$ cat src/rtl/charging_pkg.sv
// Shared definitions for the multi-flow charging evaluation stage:
// default widths, policy codes, FSM state type and a saturating adder.
package charging_pkg;

  localparam int DEF_ID_W      = 96;
  localparam int DEF_LEN_W     = 16;
  localparam int DEF_CNT_W     = 40;
  localparam int DEF_PKTC_W    = 24;
  localparam int DEF_NUM_FLOWS = 8;
  localparam int DEF_POL_W     = 3;
  localparam int DEF_THR_W     = 22;
  localparam int DEF_THR_SHIFT = 10;

  localparam logic [2:0] POL_NONE      = 3'd0;
  localparam logic [2:0] POL_TOTAL     = 3'd1;
  localparam logic [2:0] POL_UL        = 3'd2;
  localparam logic [2:0] POL_DL        = 3'd3;
  localparam logic [2:0] POL_TOTAL_RPT = 3'd4;

  typedef enum logic [1:0] {
    ST_IDLE   = 2'd0,
    ST_LOOKUP = 2'd1,
    ST_UPDATE = 2'd2,
    ST_REPORT = 2'd3
  } state_e;

  // Operands must be below 2^w with w <= 63, so the raw sum never wraps.
  function automatic logic [63:0] sat_add(input logic [63:0] a, input logic [63:0] b,
                                          input int unsigned w);
    logic [63:0] max_v;
    logic [63:0] sum;
    max_v = (64'd1 << w) - 64'd1;
    sum   = a + b;
    return (sum > max_v) ? max_v : sum;
  endfunction

endpackage

$ cat src/rtl/charging_flow_cam.sv
// Flow key table: per-entry key/valid registers, parallel match against the
// lookup key, and lowest-free-index allocation.
module charging_flow_cam
  import charging_pkg::*;
#(
  parameter int ID_W      = DEF_ID_W,
  parameter int NUM_FLOWS = DEF_NUM_FLOWS,
  parameter int IDX_W     = $clog2(NUM_FLOWS)
) (
  input  logic             asclk,
  input  logic             aresetn,
  input  logic [ID_W-1:0]  lkp_key,
  input  logic             wr_en,
  input  logic [IDX_W-1:0] wr_idx,
  input  logic [ID_W-1:0]  wr_key,
  input  logic             clr_all,
  output logic             hit,
  output logic [IDX_W-1:0] hit_idx,
  output logic             free_ok,
  output logic [IDX_W-1:0] free_idx
);

  logic [ID_W-1:0]      key_q [NUM_FLOWS];
  logic [NUM_FLOWS-1:0] valid_q, valid_d;

  // NOTE: every always_comb output gets a default first so no path leaves it unassigned (no latch).
  always_comb begin
    valid_d = valid_q;
    if (clr_all)    valid_d = '0;
    else if (wr_en) valid_d[wr_idx] = 1'b1;
  end

  // NOTE: sequential state uses non-blocking assignments so all flops update together at the edge.
  always_ff @(posedge asclk or negedge aresetn) begin
    if (!aresetn) valid_q <= '0;
    else          valid_q <= valid_d;
  end

  // NOTE: key storage has no reset; an entry's key is only looked at while its valid bit is set.
  always_ff @(posedge asclk) begin
    if (wr_en) key_q[wr_idx] <= wr_key;
  end

  // Scanning from the top down lets the lowest matching/free index win.
  always_comb begin
    hit      = 1'b0;
    hit_idx  = '0;
    free_ok  = 1'b0;
    free_idx = '0;
    for (int i = NUM_FLOWS - 1; i >= 0; i--) begin
      if (valid_q[i] && key_q[i] == lkp_key) begin
        hit     = 1'b1;
        hit_idx = IDX_W'(i);
      end
      if (!valid_q[i]) begin
        free_ok  = 1'b1;
        free_idx = IDX_W'(i);
      end
    end
  end

endmodule

$ cat src/rtl/charging_eval_mc.sv
// Multi-flow charging evaluation: per-flow UL/DL volume and packet counters
// with threshold-triggered usage reports over a valid/ready handshake.
module charging_eval_mc
  import charging_pkg::*;
#(
  parameter int ID_W      = DEF_ID_W,
  parameter int LEN_W     = DEF_LEN_W,
  parameter int CNT_W     = DEF_CNT_W,
  parameter int PKTC_W    = DEF_PKTC_W,
  parameter int NUM_FLOWS = DEF_NUM_FLOWS,
  parameter int POL_W     = DEF_POL_W,
  parameter int THR_W     = DEF_THR_W,
  parameter int THR_SHIFT = DEF_THR_SHIFT
) (
  input  logic              asclk,
  input  logic              aresetn,
  input  logic [ID_W-1:0]   pkt_id,
  input  logic [LEN_W-1:0]  pkt_len,
  input  logic [POL_W-1:0]  pkt_policy,
  input  logic [THR_W-1:0]  pkt_report,
  input  logic              pkt_ul,
  input  logic              pkt_vld,
  output logic              pkt_rdy,
  input  logic              clear_all,
  output logic              check_policy,
  output logic              drop_pulse,
  output logic [15:0]       drop_cnt,
  output logic              rpt_vld,
  input  logic              rpt_rdy,
  output logic [ID_W-1:0]   rpt_flow_id,
  output logic [CNT_W-1:0]  rpt_ul_vol,
  output logic [CNT_W-1:0]  rpt_dl_vol,
  output logic [PKTC_W-1:0] rpt_pkts
);

  localparam int IDX_W = $clog2(NUM_FLOWS);

  state_e            state_q, state_d;
  logic              init_q;
  logic [ID_W-1:0]   id_q, id_d;
  logic [LEN_W-1:0]  len_q, len_d;
  logic [2:0]        pol_q, pol_d, pol_in;
  logic [THR_W-1:0]  thr_q, thr_d;
  logic              dir_ul_q, dir_ul_d;
  logic [IDX_W-1:0]  idx_q, idx_d;
  logic [15:0]       drop_cnt_q, drop_cnt_d;
  logic              rpt_vld_q, rpt_vld_d;
  logic [ID_W-1:0]   rpt_id_q, rpt_id_d;
  logic [CNT_W-1:0]  rpt_ul_q, rpt_ul_d, rpt_dl_q, rpt_dl_d;
  logic [PKTC_W-1:0] rpt_pkts_q, rpt_pkts_d;

  logic [CNT_W-1:0]  ul_vol_q [NUM_FLOWS];
  logic [CNT_W-1:0]  dl_vol_q [NUM_FLOWS];
  logic [PKTC_W-1:0] pkts_q   [NUM_FLOWS];
  logic              ctr_we;
  logic [IDX_W-1:0]  ctr_idx;
  logic [CNT_W-1:0]  ctr_ul, ctr_dl;
  logic [PKTC_W-1:0] ctr_pkts;
  logic              cnt_ul, cnt_dl;

  logic              cam_hit, cam_free_ok, cam_wr_en, cam_clr;
  logic [IDX_W-1:0]  cam_hit_idx, cam_free_idx;

  charging_flow_cam #(.ID_W(ID_W), .NUM_FLOWS(NUM_FLOWS), .IDX_W(IDX_W)) u_cam (
    .asclk    (asclk),
    .aresetn  (aresetn),
    .lkp_key  (id_q),
    .wr_en    (cam_wr_en),
    .wr_idx   (cam_free_idx),
    .wr_key   (id_q),
    .clr_all  (cam_clr),
    .hit      (cam_hit),
    .hit_idx  (cam_hit_idx),
    .free_ok  (cam_free_ok),
    .free_idx (cam_free_idx)
  );

  assign pol_in  = 3'(pkt_policy);
  assign pkt_rdy = init_q && (state_q == ST_IDLE) && !clear_all;

  always_comb begin
    state_d      = state_q;
    id_d         = id_q;
    len_d        = len_q;
    pol_d        = pol_q;
    thr_d        = thr_q;
    dir_ul_d     = dir_ul_q;
    idx_d        = idx_q;
    drop_cnt_d   = drop_cnt_q;
    rpt_vld_d    = rpt_vld_q;
    rpt_id_d     = rpt_id_q;
    rpt_ul_d     = rpt_ul_q;
    rpt_dl_d     = rpt_dl_q;
    rpt_pkts_d   = rpt_pkts_q;
    ctr_we       = 1'b0;
    ctr_idx      = idx_q;
    ctr_ul       = '0;
    ctr_dl       = '0;
    ctr_pkts     = '0;
    cam_wr_en    = 1'b0;
    cam_clr      = 1'b0;
    drop_pulse   = 1'b0;
    check_policy = 1'b0;
    cnt_ul       = (pol_q == POL_TOTAL) || (pol_q == POL_TOTAL_RPT) || (pol_q == POL_UL);
    cnt_dl       = (pol_q == POL_TOTAL) || (pol_q == POL_TOTAL_RPT) || (pol_q == POL_DL);
    case (state_q)
      ST_IDLE: begin
        if (clear_all) begin
          cam_clr = 1'b1;
        end else if (pkt_rdy && pkt_vld) begin
          id_d     = pkt_id;
          len_d    = pkt_len;
          pol_d    = pol_in;
          thr_d    = pkt_report;
          dir_ul_d = pkt_ul;
          // NONE and reserved codes are consumed without touching the table.
          if (pol_in >= POL_TOTAL && pol_in <= POL_TOTAL_RPT) state_d = ST_LOOKUP;
        end
      end
      ST_LOOKUP: begin
        if (cam_hit) begin
          idx_d   = cam_hit_idx;
          state_d = ST_UPDATE;
        end else if (cam_free_ok) begin
          idx_d     = cam_free_idx;
          cam_wr_en = 1'b1;
          ctr_we    = 1'b1;
          ctr_idx   = cam_free_idx;
          state_d   = ST_UPDATE;
        end else begin
          drop_pulse = 1'b1;
          drop_cnt_d = (drop_cnt_q == 16'hFFFF) ? drop_cnt_q : drop_cnt_q + 16'd1;
          state_d    = ST_IDLE;
        end
      end
      ST_UPDATE: begin
        check_policy = 1'b1;
        ctr_we       = 1'b1;
        ctr_ul       = ul_vol_q[idx_q];
        ctr_dl       = dl_vol_q[idx_q];
        ctr_pkts     = PKTC_W'(sat_add(64'(pkts_q[idx_q]), 64'd1, PKTC_W));
        if (dir_ul_q && cnt_ul)
          ctr_ul = CNT_W'(sat_add(64'(ul_vol_q[idx_q]), 64'(len_q), CNT_W));
        if (!dir_ul_q && cnt_dl)
          ctr_dl = CNT_W'(sat_add(64'(dl_vol_q[idx_q]), 64'(len_q), CNT_W));
        state_d = ST_IDLE;
        if ((pol_q == POL_TOTAL_RPT) && (thr_q != '0) &&
            ((64'(ctr_ul) + 64'(ctr_dl)) >= (64'(thr_q) << THR_SHIFT))) begin
          rpt_vld_d  = 1'b1;
          rpt_id_d   = id_q;
          rpt_ul_d   = ctr_ul;
          rpt_dl_d   = ctr_dl;
          rpt_pkts_d = ctr_pkts;
          state_d    = ST_REPORT;
        end
      end
      ST_REPORT: begin
        if (rpt_rdy) begin
          ctr_we    = 1'b1;
          rpt_vld_d = 1'b0;
          state_d   = ST_IDLE;
        end
      end
      default: state_d = ST_IDLE;
    endcase
  end

  always_ff @(posedge asclk or negedge aresetn) begin
    if (!aresetn) begin
      state_q    <= ST_IDLE;
      init_q     <= 1'b0;
      id_q       <= '0;
      len_q      <= '0;
      pol_q      <= POL_NONE;
      thr_q      <= '0;
      dir_ul_q   <= 1'b0;
      idx_q      <= '0;
      drop_cnt_q <= '0;
      rpt_vld_q  <= 1'b0;
      rpt_id_q   <= '0;
      rpt_ul_q   <= '0;
      rpt_dl_q   <= '0;
      rpt_pkts_q <= '0;
    end else begin
      state_q    <= state_d;
      init_q     <= 1'b1;
      id_q       <= id_d;
      len_q      <= len_d;
      pol_q      <= pol_d;
      thr_q      <= thr_d;
      dir_ul_q   <= dir_ul_d;
      idx_q      <= idx_d;
      drop_cnt_q <= drop_cnt_d;
      rpt_vld_q  <= rpt_vld_d;
      rpt_id_q   <= rpt_id_d;
      rpt_ul_q   <= rpt_ul_d;
      rpt_dl_q   <= rpt_dl_d;
      rpt_pkts_q <= rpt_pkts_d;
    end
  end

  // Counters are zeroed on allocation and after a report, so they need no reset.
  always_ff @(posedge asclk) begin
    if (ctr_we) begin
      ul_vol_q[ctr_idx] <= ctr_ul;
      dl_vol_q[ctr_idx] <= ctr_dl;
      pkts_q[ctr_idx]   <= ctr_pkts;
    end
  end

  assign drop_cnt    = drop_cnt_q;
  assign rpt_vld     = rpt_vld_q;
  assign rpt_flow_id = rpt_id_q;
  assign rpt_ul_vol  = rpt_ul_q;
  assign rpt_dl_vol  = rpt_dl_q;
  assign rpt_pkts    = rpt_pkts_q;

endmodule
$ cat config.mk
export PLATFORM = ihp-sg13g2
export DESIGN_NAME = charging_eval_mc
export DESIGN_NICKNAME = d
export VERILOG_FILES = /design/src/rtl/charging_pkg.sv /design/src/rtl/charging_flow_cam.sv /design/src/rtl/charging_eval_mc.sv
export SDC_FILE = /design/constraint.sdc
export NUM_CORES = 2
export LEC_CHECK = 0
export BUFFER_PORTS_ARGS = -buffer_cell sg13g2_buf_2
export CAP_MARGIN = 20
export CORE_ASPECT_RATIO = 1.5
export CORE_MARGIN = 20
export CORE_UTILIZATION = 35
export DETAILED_ROUTE_END_ITERATION = 10
export GPL_TIMING_DRIVEN = 0
export PLACE_DENSITY_LB_ADDON = 0.1
export SLEW_MARGIN = 20
export SYNTH_ARGS = -nofsm -noshare
export SYNTH_HDL_FRONTEND = slang
export SYNTH_SLANG_ARGS = --single-unit
$ cat constraint.sdc
create_clock -name asclk -period 7.3 [get_ports asclk]
set_clock_uncertainty 0.05 [all_clocks]
set_input_delay 0.365 -clock asclk [delete_from_list [all_inputs] [get_ports asclk]]
set_output_delay 0.365 -clock asclk [all_outputs]
set_load 0.02 [all_outputs]
Word level (Yosys, flattened, before mapping)
Memory sizes are Yosys's and may differ from the RTL's. Cells that the tools add are included.

Bits in registers: 369. Bits in latches: 0. RAM bits: 1600. ROM bits: 0. Input port bits: 143. Output and inout bits: 220. Memories kept: 4.

$add $sub $neg: 5. Multiply operators: 0. Div/mod/pow operators: 0. Magnitude comparators: 8. Equality and inequality tests: 21. Shift-type cells: 0. Mux-type cells: 76. Bitwise operators: 5. Reduce and logical (&&, ||, !) cells: 31.

Memories: u_cam.key_q (words 8, bits a word 96, read ports 8, clocked after Yosys merged registers in 0, write ports 1, RTL line charging_flow_cam.sv:23) `logic [ID_W-1:0] key_q [NUM_FLOWS];`; dl_vol_q (words 8, bits a word 40, read ports 1, clocked after Yosys merged registers in 0, write ports 1, RTL line charging_eval_mc.sv:53) `logic [CNT_W-1:0] dl_vol_q [NUM_FLOWS];`; ul_vol_q (words 8, bits a word 40, read ports 1, clocked after Yosys merged registers in 0, write ports 1, RTL line charging_eval_mc.sv:52) `logic [CNT_W-1:0] ul_vol_q [NUM_FLOWS];`; pkts_q (words 8, bits a word 24, read ports 1, clocked after Yosys merged registers in 0, write ports 1, RTL line charging_eval_mc.sv:54) `logic [PKTC_W-1:0] pkts_q [NUM_FLOWS];`.

Operator list (count): 96-bit equality test (8); 40-bit two-way mux (8); 40-bit by 16-bit adder with 41-bit output (2); 41-bit by 40-bit > comparator with 1-bit output, second input constant (2); 3-bit two-way mux (20); 24-bit two-way mux (2); 40-bit by 40-bit adder with 41-bit output (1); 41-bit by 32-bit greater-or-equal comparator with 1-bit output (1); 1-bit two-way mux (33); 24-bit by 1-bit adder with 25-bit output, second input constant (1); 25-bit by 24-bit > comparator with 1-bit output, second input constant (1); 22-bit nonzero test (1); 1-bit logical AND (17); 16-bit by 1-bit adder with 16-bit output, second input constant (1); 16-bit equality test, second input constant (1); 8-bit two-way mux (2); 2-bit two-way mux (7); 8-bit OR (1); 2-bit one-hot mux with 4 select lines (1); 4-bit AND reduction (2); 3-bit by 2-bit equality test with 1-bit output, second input constant (2); 3-bit by 1-bit greater-or-equal comparator with 1-bit output, second input constant (2); 2-bit != test, second input constant (3); 3-bit AND reduction (2); other kinds (16) (25).

Longest topological paths before layout
Depth after elaboration: 15. Gate-level depth with buffers: 45. Gate-level depth less buffers: 25.

Modules after synthesis
A second synthesis with hierarchy kept.

Cell total of the unflattened synthesis: 8858. Area total of the unflattened synthesis: 183791.3 sq um.

Modules (own cells, without submodules): charging_eval_mc (instances 1, cells an instance 5197, area each 110296.1 sq um); charging_flow_cam (instances 1, cells an instance 3661, area each 73495.3 sq um).

Least setup slack after synthesis
Ideal clock, no wire load.

Kind: register to register. Start: reg idx_q[0]. End: reg rpt_ul_q[24] (netlist: rpt_ul_vol[24]). Library setup time: 123 ps. Arrival time: 4581 ps. Setup slack: 2546 ps. Stages on the path, launching flop included: 45. Period minus slack after synthesis: 4754 ps. Cells stage by stage: dfrbpq_1 buf_8 buf_16 mux4_1 mux2_1 buf_4 nor3_1 or4_1 buf_2 a221oi_1 buf_2 a21o_1 buf_4 a21o_1 buf_2 buf_8 and4_1 buf_4 [... 9 more ...] and4_1 o21ai_1 buf_2 or2_1 a221oi_1 buf_4 and2_1 a21o_1 a221oi_1 nor4_2 a21oi_1 a221oi_1 buf_1 nor2b_2 buf_8 buf_16 buf_16 mux2_1.

Cells in the longest elaborated chain, start to end: 10. Elaborated cells on any way between the ends: 16. Classes of those cells: add/sub: 3; order compare: 3; mux: 6; reduce/logical: 2; memory: 2.

Ends and longest elaborated chain: from (decl) (RTL line charging_eval_mc.sv:45) `logic [IDX_W-1:0] idx_q, idx_d;`; from (signal assigned) (RTL line charging_eval_mc.sv:192) `idx_q <= idx_d;`; memory read 8 x 40 bit (on tied branches); 40-bit by 16-bit adder with 41-bit output (RTL line charging_pkg.sv:33) `sum = a + b;`; 41-bit by 40-bit > comparator with 1-bit output (RTL line charging_pkg.sv:34) `return (sum > max_v) ? max_v : sum;`; 40-bit two-way mux (RTL line charging_pkg.sv:34); 40-bit two-way mux (on tied branches) (RTL line charging_eval_mc.sv:142, charging_eval_mc.sv:144); 40-bit two-way mux (RTL line charging_eval_mc.sv:106) `case (state_q)`; 40-bit by 40-bit adder with 41-bit output (RTL line charging_eval_mc.sv:148) `((64'(ctr_ul) + 64'(ctr_dl)) >= (64'(thr_q) << THR_SHIFT))) begin`; 41-bit by 32-bit greater-or-equal comparator with 1-bit output (RTL line charging_eval_mc.sv:148); 1-bit logical AND (RTL line charging_eval_mc.sv:147) `if ((pol_q == POL_TOTAL_RPT) && (thr_q != '0) &&`; 2-bit AND reduction (no source line); to (signal assigned) (RTL line charging_eval_mc.sv:196) `rpt_ul_q <= rpt_ul_d;`; to (decl) (RTL line charging_eval_mc.sv:49) `logic [CNT_W-1:0] rpt_ul_q, rpt_ul_d, rpt_dl_q, rpt_dl_d;`.

Several ways; a longest one is shown, not always the timed one. The select of a mux whose other input is x is not followed. A chain may end at the register's enable or synchronous reset.

Worst setup path in the final report
Start: reg id_q[60]. End: mem ul_vol_q[4][28] (netlist name).

Cells in the longest elaborated chain, start to end: 14. Elaborated cells on any way between the ends: 30. Classes of those cells: eq/ne: 8; mux: 14; reduce/logical: 8.

Ends and longest elaborated chain: from (decl) (RTL line charging_eval_mc.sv:40) `logic [ID_W-1:0] id_q, id_d;`; from (signal assigned) (RTL line charging_eval_mc.sv:187) `id_q <= id_d;`; 96-bit equality test (RTL line charging_flow_cam.sv:51) `if (valid_q[i] && key_q[i] == lkp_key) begin`; 1-bit logical AND (RTL line charging_flow_cam.sv:51); 1-bit two-way mux (7 in a row) (RTL line charging_flow_cam.sv:51); 1-bit two-way mux (*) (RTL line charging_flow_cam.sv:51); 1-bit two-way mux (RTL line charging_eval_mc.sv:121) `if (cam_hit) begin`; 1-bit one-hot mux with 3 select lines (RTL line charging_eval_mc.sv:106); 1-bit two-way mux (RTL line charging_eval_mc.sv:204) `if (ctr_we) begin`; 1-bit two-way mux (implied by the code) (RTL line charging_eval_mc.sv:205) `ul_vol_q[ctr_idx] <= ctr_ul;`; to (decl) (RTL line charging_eval_mc.sv:52).

Every way passes the cells marked *; elsewhere a longest branch is shown, timed or not.

==> qor.csv <==
metric,value,unit
cts_made_buffers,320,
seq_area_frac_synth,52.7,%
initial_utilization,35.2,%
status,finished with violations,
synth_top_area_share,52.7,%
grt_max_degree,9,
hpwl,625000,um
vias_per_cell,7.20,
hold_slack,0.238,ns
critPathCaptureType,flip-flop,
syn_area,183000,um^2
place_area,202000,um^2
drt_iter0_markers,10756,
die_area,583000,um^2
power,30.9,mW
cts_tree,built,
fmax,137,MHz
cp_max_fo,8,
core_area,520000,um^2
regToRegSetupSlack,-0.02,ns
ff2ff_path_depth,23,
regToRegEndpoint,ul_vol_q[4][28],
fin_crit_sh,100,%
final_layout_size_suffix_gt1_share,9.41,%
area_growth,21.1,%
power_frac_comb,16.2,%
yosysWarnings,1,
critPathLaunchType,flip-flop,
p_int,23.2,mW
drt-total-wl,769000,um
drv_fanout,1,
pre_cts_ws,-4.39,ns
slowest_delay,0.78,ns
synth_top_cell_by_area,dfrbpq_1,
p_sw_share,24.8,%
yosys-top-cells-area,"dfrbpq_1 53%, mux2_1 18%, mux4_1 3.9%, buf_1 3.1%, o21ai_1 2.4%",
taps,0,
drv_slew,0,
gr-usage-all-layers,16.4,%
die_w,630,um
critPathArrivalTime,7.60,ns
violations,"max-fanout violations, negative setup slack",
overflow,0,
synth_cell_types,41,
r2r_start,id_q[60],
crit_cells,23,
share_seq_of_total_power,50.6,%
wl_per_cell,64.7,um
maxCapViolCount,0,
drc_errors,0,
hold_class,flip-flop to flip-flop,
nNetsFinal,12009,
die_h,926,um
cts_sinks,1969,
crit_type,flip-flop to flip-flop,
path_clk_slew,0.02,ns
hp-start,ul_vol_q[0][9],
clkPwrFrac,33.2,%
slew_headroom,47.3,%
tns,-0.0587,ns
synth_ff_type,dfrbpq_1,
cts_buffer_depth,4,
dr.pass1.iters,6,
grt_pass1_vias,79775,
vdd_drop_max,3.84,mV
gp_congestion,0.675,
cts_root_buffer,buf_16,
grt_antenna_before_repair,40,
design_area,222000,um^2
rows,233,
via_count,85580,
power.leakage,20000,nW
ios,363,
fin_ws,-0.0185,ns
hold_end,ul_vol_q[0][9],
cpMaxStageDelayCell,nand4_1,
htree_num_levels,6,
netlist_instances,8792,
detail-route-antenna-nets,0,
setup_viol,7,
path_cells,"buf_1, xnor2_1, nand4_1, nor4_1, nand4_1, nor4_1, and4_1, nor2_1, and2_1, nor2b_1, buf_1, nand2_1, buf_1, a22oi_1, buf_1, nor2b_1, and2_1, buf_1, buf_1, buf_1, buf_1, buf_1, mux2_1",
crit_family,simple AND/OR/NAND/NOR gates,
fin_crit,7.32,ns
io_buffers,361,
p_per_area,139,nW/um^2
holdPathStages,2,
finalHoldViolations,0,
grt_pass1_wl,968000,um
worst-path-buf-inv,9,
switchingPower,7.66,mW
path_common_cell,buf_1,
required,7.58,ns
syn-mean-instance-area,20.8,um^2
synth-seq-cells,1969,
insertion_delay,0.47,ns
worst_pin_slew,1.32,ns
## metrics by stage
| stage | util, % | std cells |
|---|---|---|
| after CTS | 42.5 | 11840 |
| after detailed placement | 38.9 | 11325 |
| after floorplan | - | 10392 |
| after global routing | 42.6 | 11876 |
| final | 42.7 | 11885 |
| after global placement | 38.1 | 10753 |
## final cells by class
class                      instances  area [um^2]
fill                           30709       298000
buffer                           991        10000
antenna                           10         54.4
clock buffer                     330        15000
multi-input combinational       5343        74200
timing repair buffer            1158        11700
sequential                      1969        96500
inverter                         482         2630
tie                             1601        11600
clock inverter                     1         5.44
## cells in the final DEF, fill, tap and decap left out, drive strengths merged, types with 18 or more instances in the layout
master       Yosys  routed
and2           137     137
nand2b         136     136
or3             18      18
and4            29      29
xnor2          230     230
and3            27      27
a221oi         104     104
nand2          543     543
nor2b           39      39
a21o            53      53
nor2           223     223
mux2          1819    1819
inv            482     483
a21oi          163     163
nand3b          25      25
tiehi            1    1601
a22oi          341     341
dfrbpq        1969    1969
nand3          147     147
o21ai          483     483
nor4           117     117
dlygate4sd3      0     139
buf            997    2340
nor3            84      84
mux4           188     188
nand4          161     161
xor2           207     207
or2             59      59
## cell usage after synthesis (all sizes together), types with 29 or more instances
cell and instances:
nand2 543, nand4 161, nand3 147, a21o 53, nor3 84, xnor2 230
or2 59, nor2b 39, buf 997, nor2 223, dfrbpq 1969, nand2b 136
mux2 1819, nor4 117, and2 137, a21oi 163, inv 482, and4 29
xor2 207, a22oi 341, o21ai 483, mux4 188, a221oi 104
## worst max path at each step
stage | to | slack, ns | startpoint
finish | ul_vol_q[4][28] | -0.02 | id_q[60]
global route | rpt_flow_id[6] | -0.01 | idx_q[2]
floorplan | rpt_ul_vol[24] | 2.55 | idx_q[0]
CTS | rpt_flow_id[2] | 0.002 | idx_q[2]
global placement | dl_vol_q[1][29] | -0.56 | id_q[36]
detailed placement | rpt_flow_id[2] | -4.39 | idx_q[2]
## tightest hold or removal path, delay by kind of cell (launching register included)
family	cells	cell delay, ns
flip-flops	1	0.17
AO/OA/AOI/OAI	1	0.04
AND/OR/NAND/NOR	1	0.04
## power by group through the flow
stage | Clock, mW | Sequential, mW | Combinational [mW]
global route | 10.6 | 15.6 | 5.15
detailed placement | 0 | 15.7 | 4.72
global placement | 0 | 15.7 | 4.41
CTS | 10.1 | 15.6 | 4.82
floorplan | 0 | 15.5 | 2.04
finish | 10.2 | 15.6 | 5.00
## what timing repair did
action / CTS / global route
hold buffers: 139 / 0
pin swaps: 37 / 52
resized for setup: 188 / 84
endpoints found under the setup margin: 1169 / 360
setup buffers: 46 / 41
hold endpoints to repair: 140 / 0
## cells by family after synthesis
group / after synthesis / share of synthesized area (%)
compound gates: 1144 / 6.43
xor+xnor: 437 / 3.47
buf+inv: 1479 / 6.85
flops: 1969 / 52.7
mux: 2007 / 22.0
other cells: 1 / 0.00397
simple gates: 1755 / 8.57
## registers in the layout (all words and copies together) (netlist names), 3 cells and up
register,cells
pol_q,3
dl_vol_q,320
len_q,16
idx_q,3
u_cam.key_q,768
thr_q,22
id_q,96
drop_cnt,16
rpt_ul_vol,40
rpt_dl_vol,40
rpt_flow_id,96
pkts_q,192
ul_vol_q,320
u_cam.valid_q,8
rpt_pkts,24
## per-layer routing
metal / vias to the layer above / wire (um) / part of all wire (%) / global-route usage (%)
Metal3: 5857 / 273000 / 36 / 20.9
Metal4: 392 / 122000 / 16 / 6.67
Metal1: 37095 / - / - / -
Metal5: - / 2690 / 0.35 / 0.0127
Metal2: 42236 / 371000 / 48 / 40.5
No activity file was read; power rests on OpenSTA's default activity.
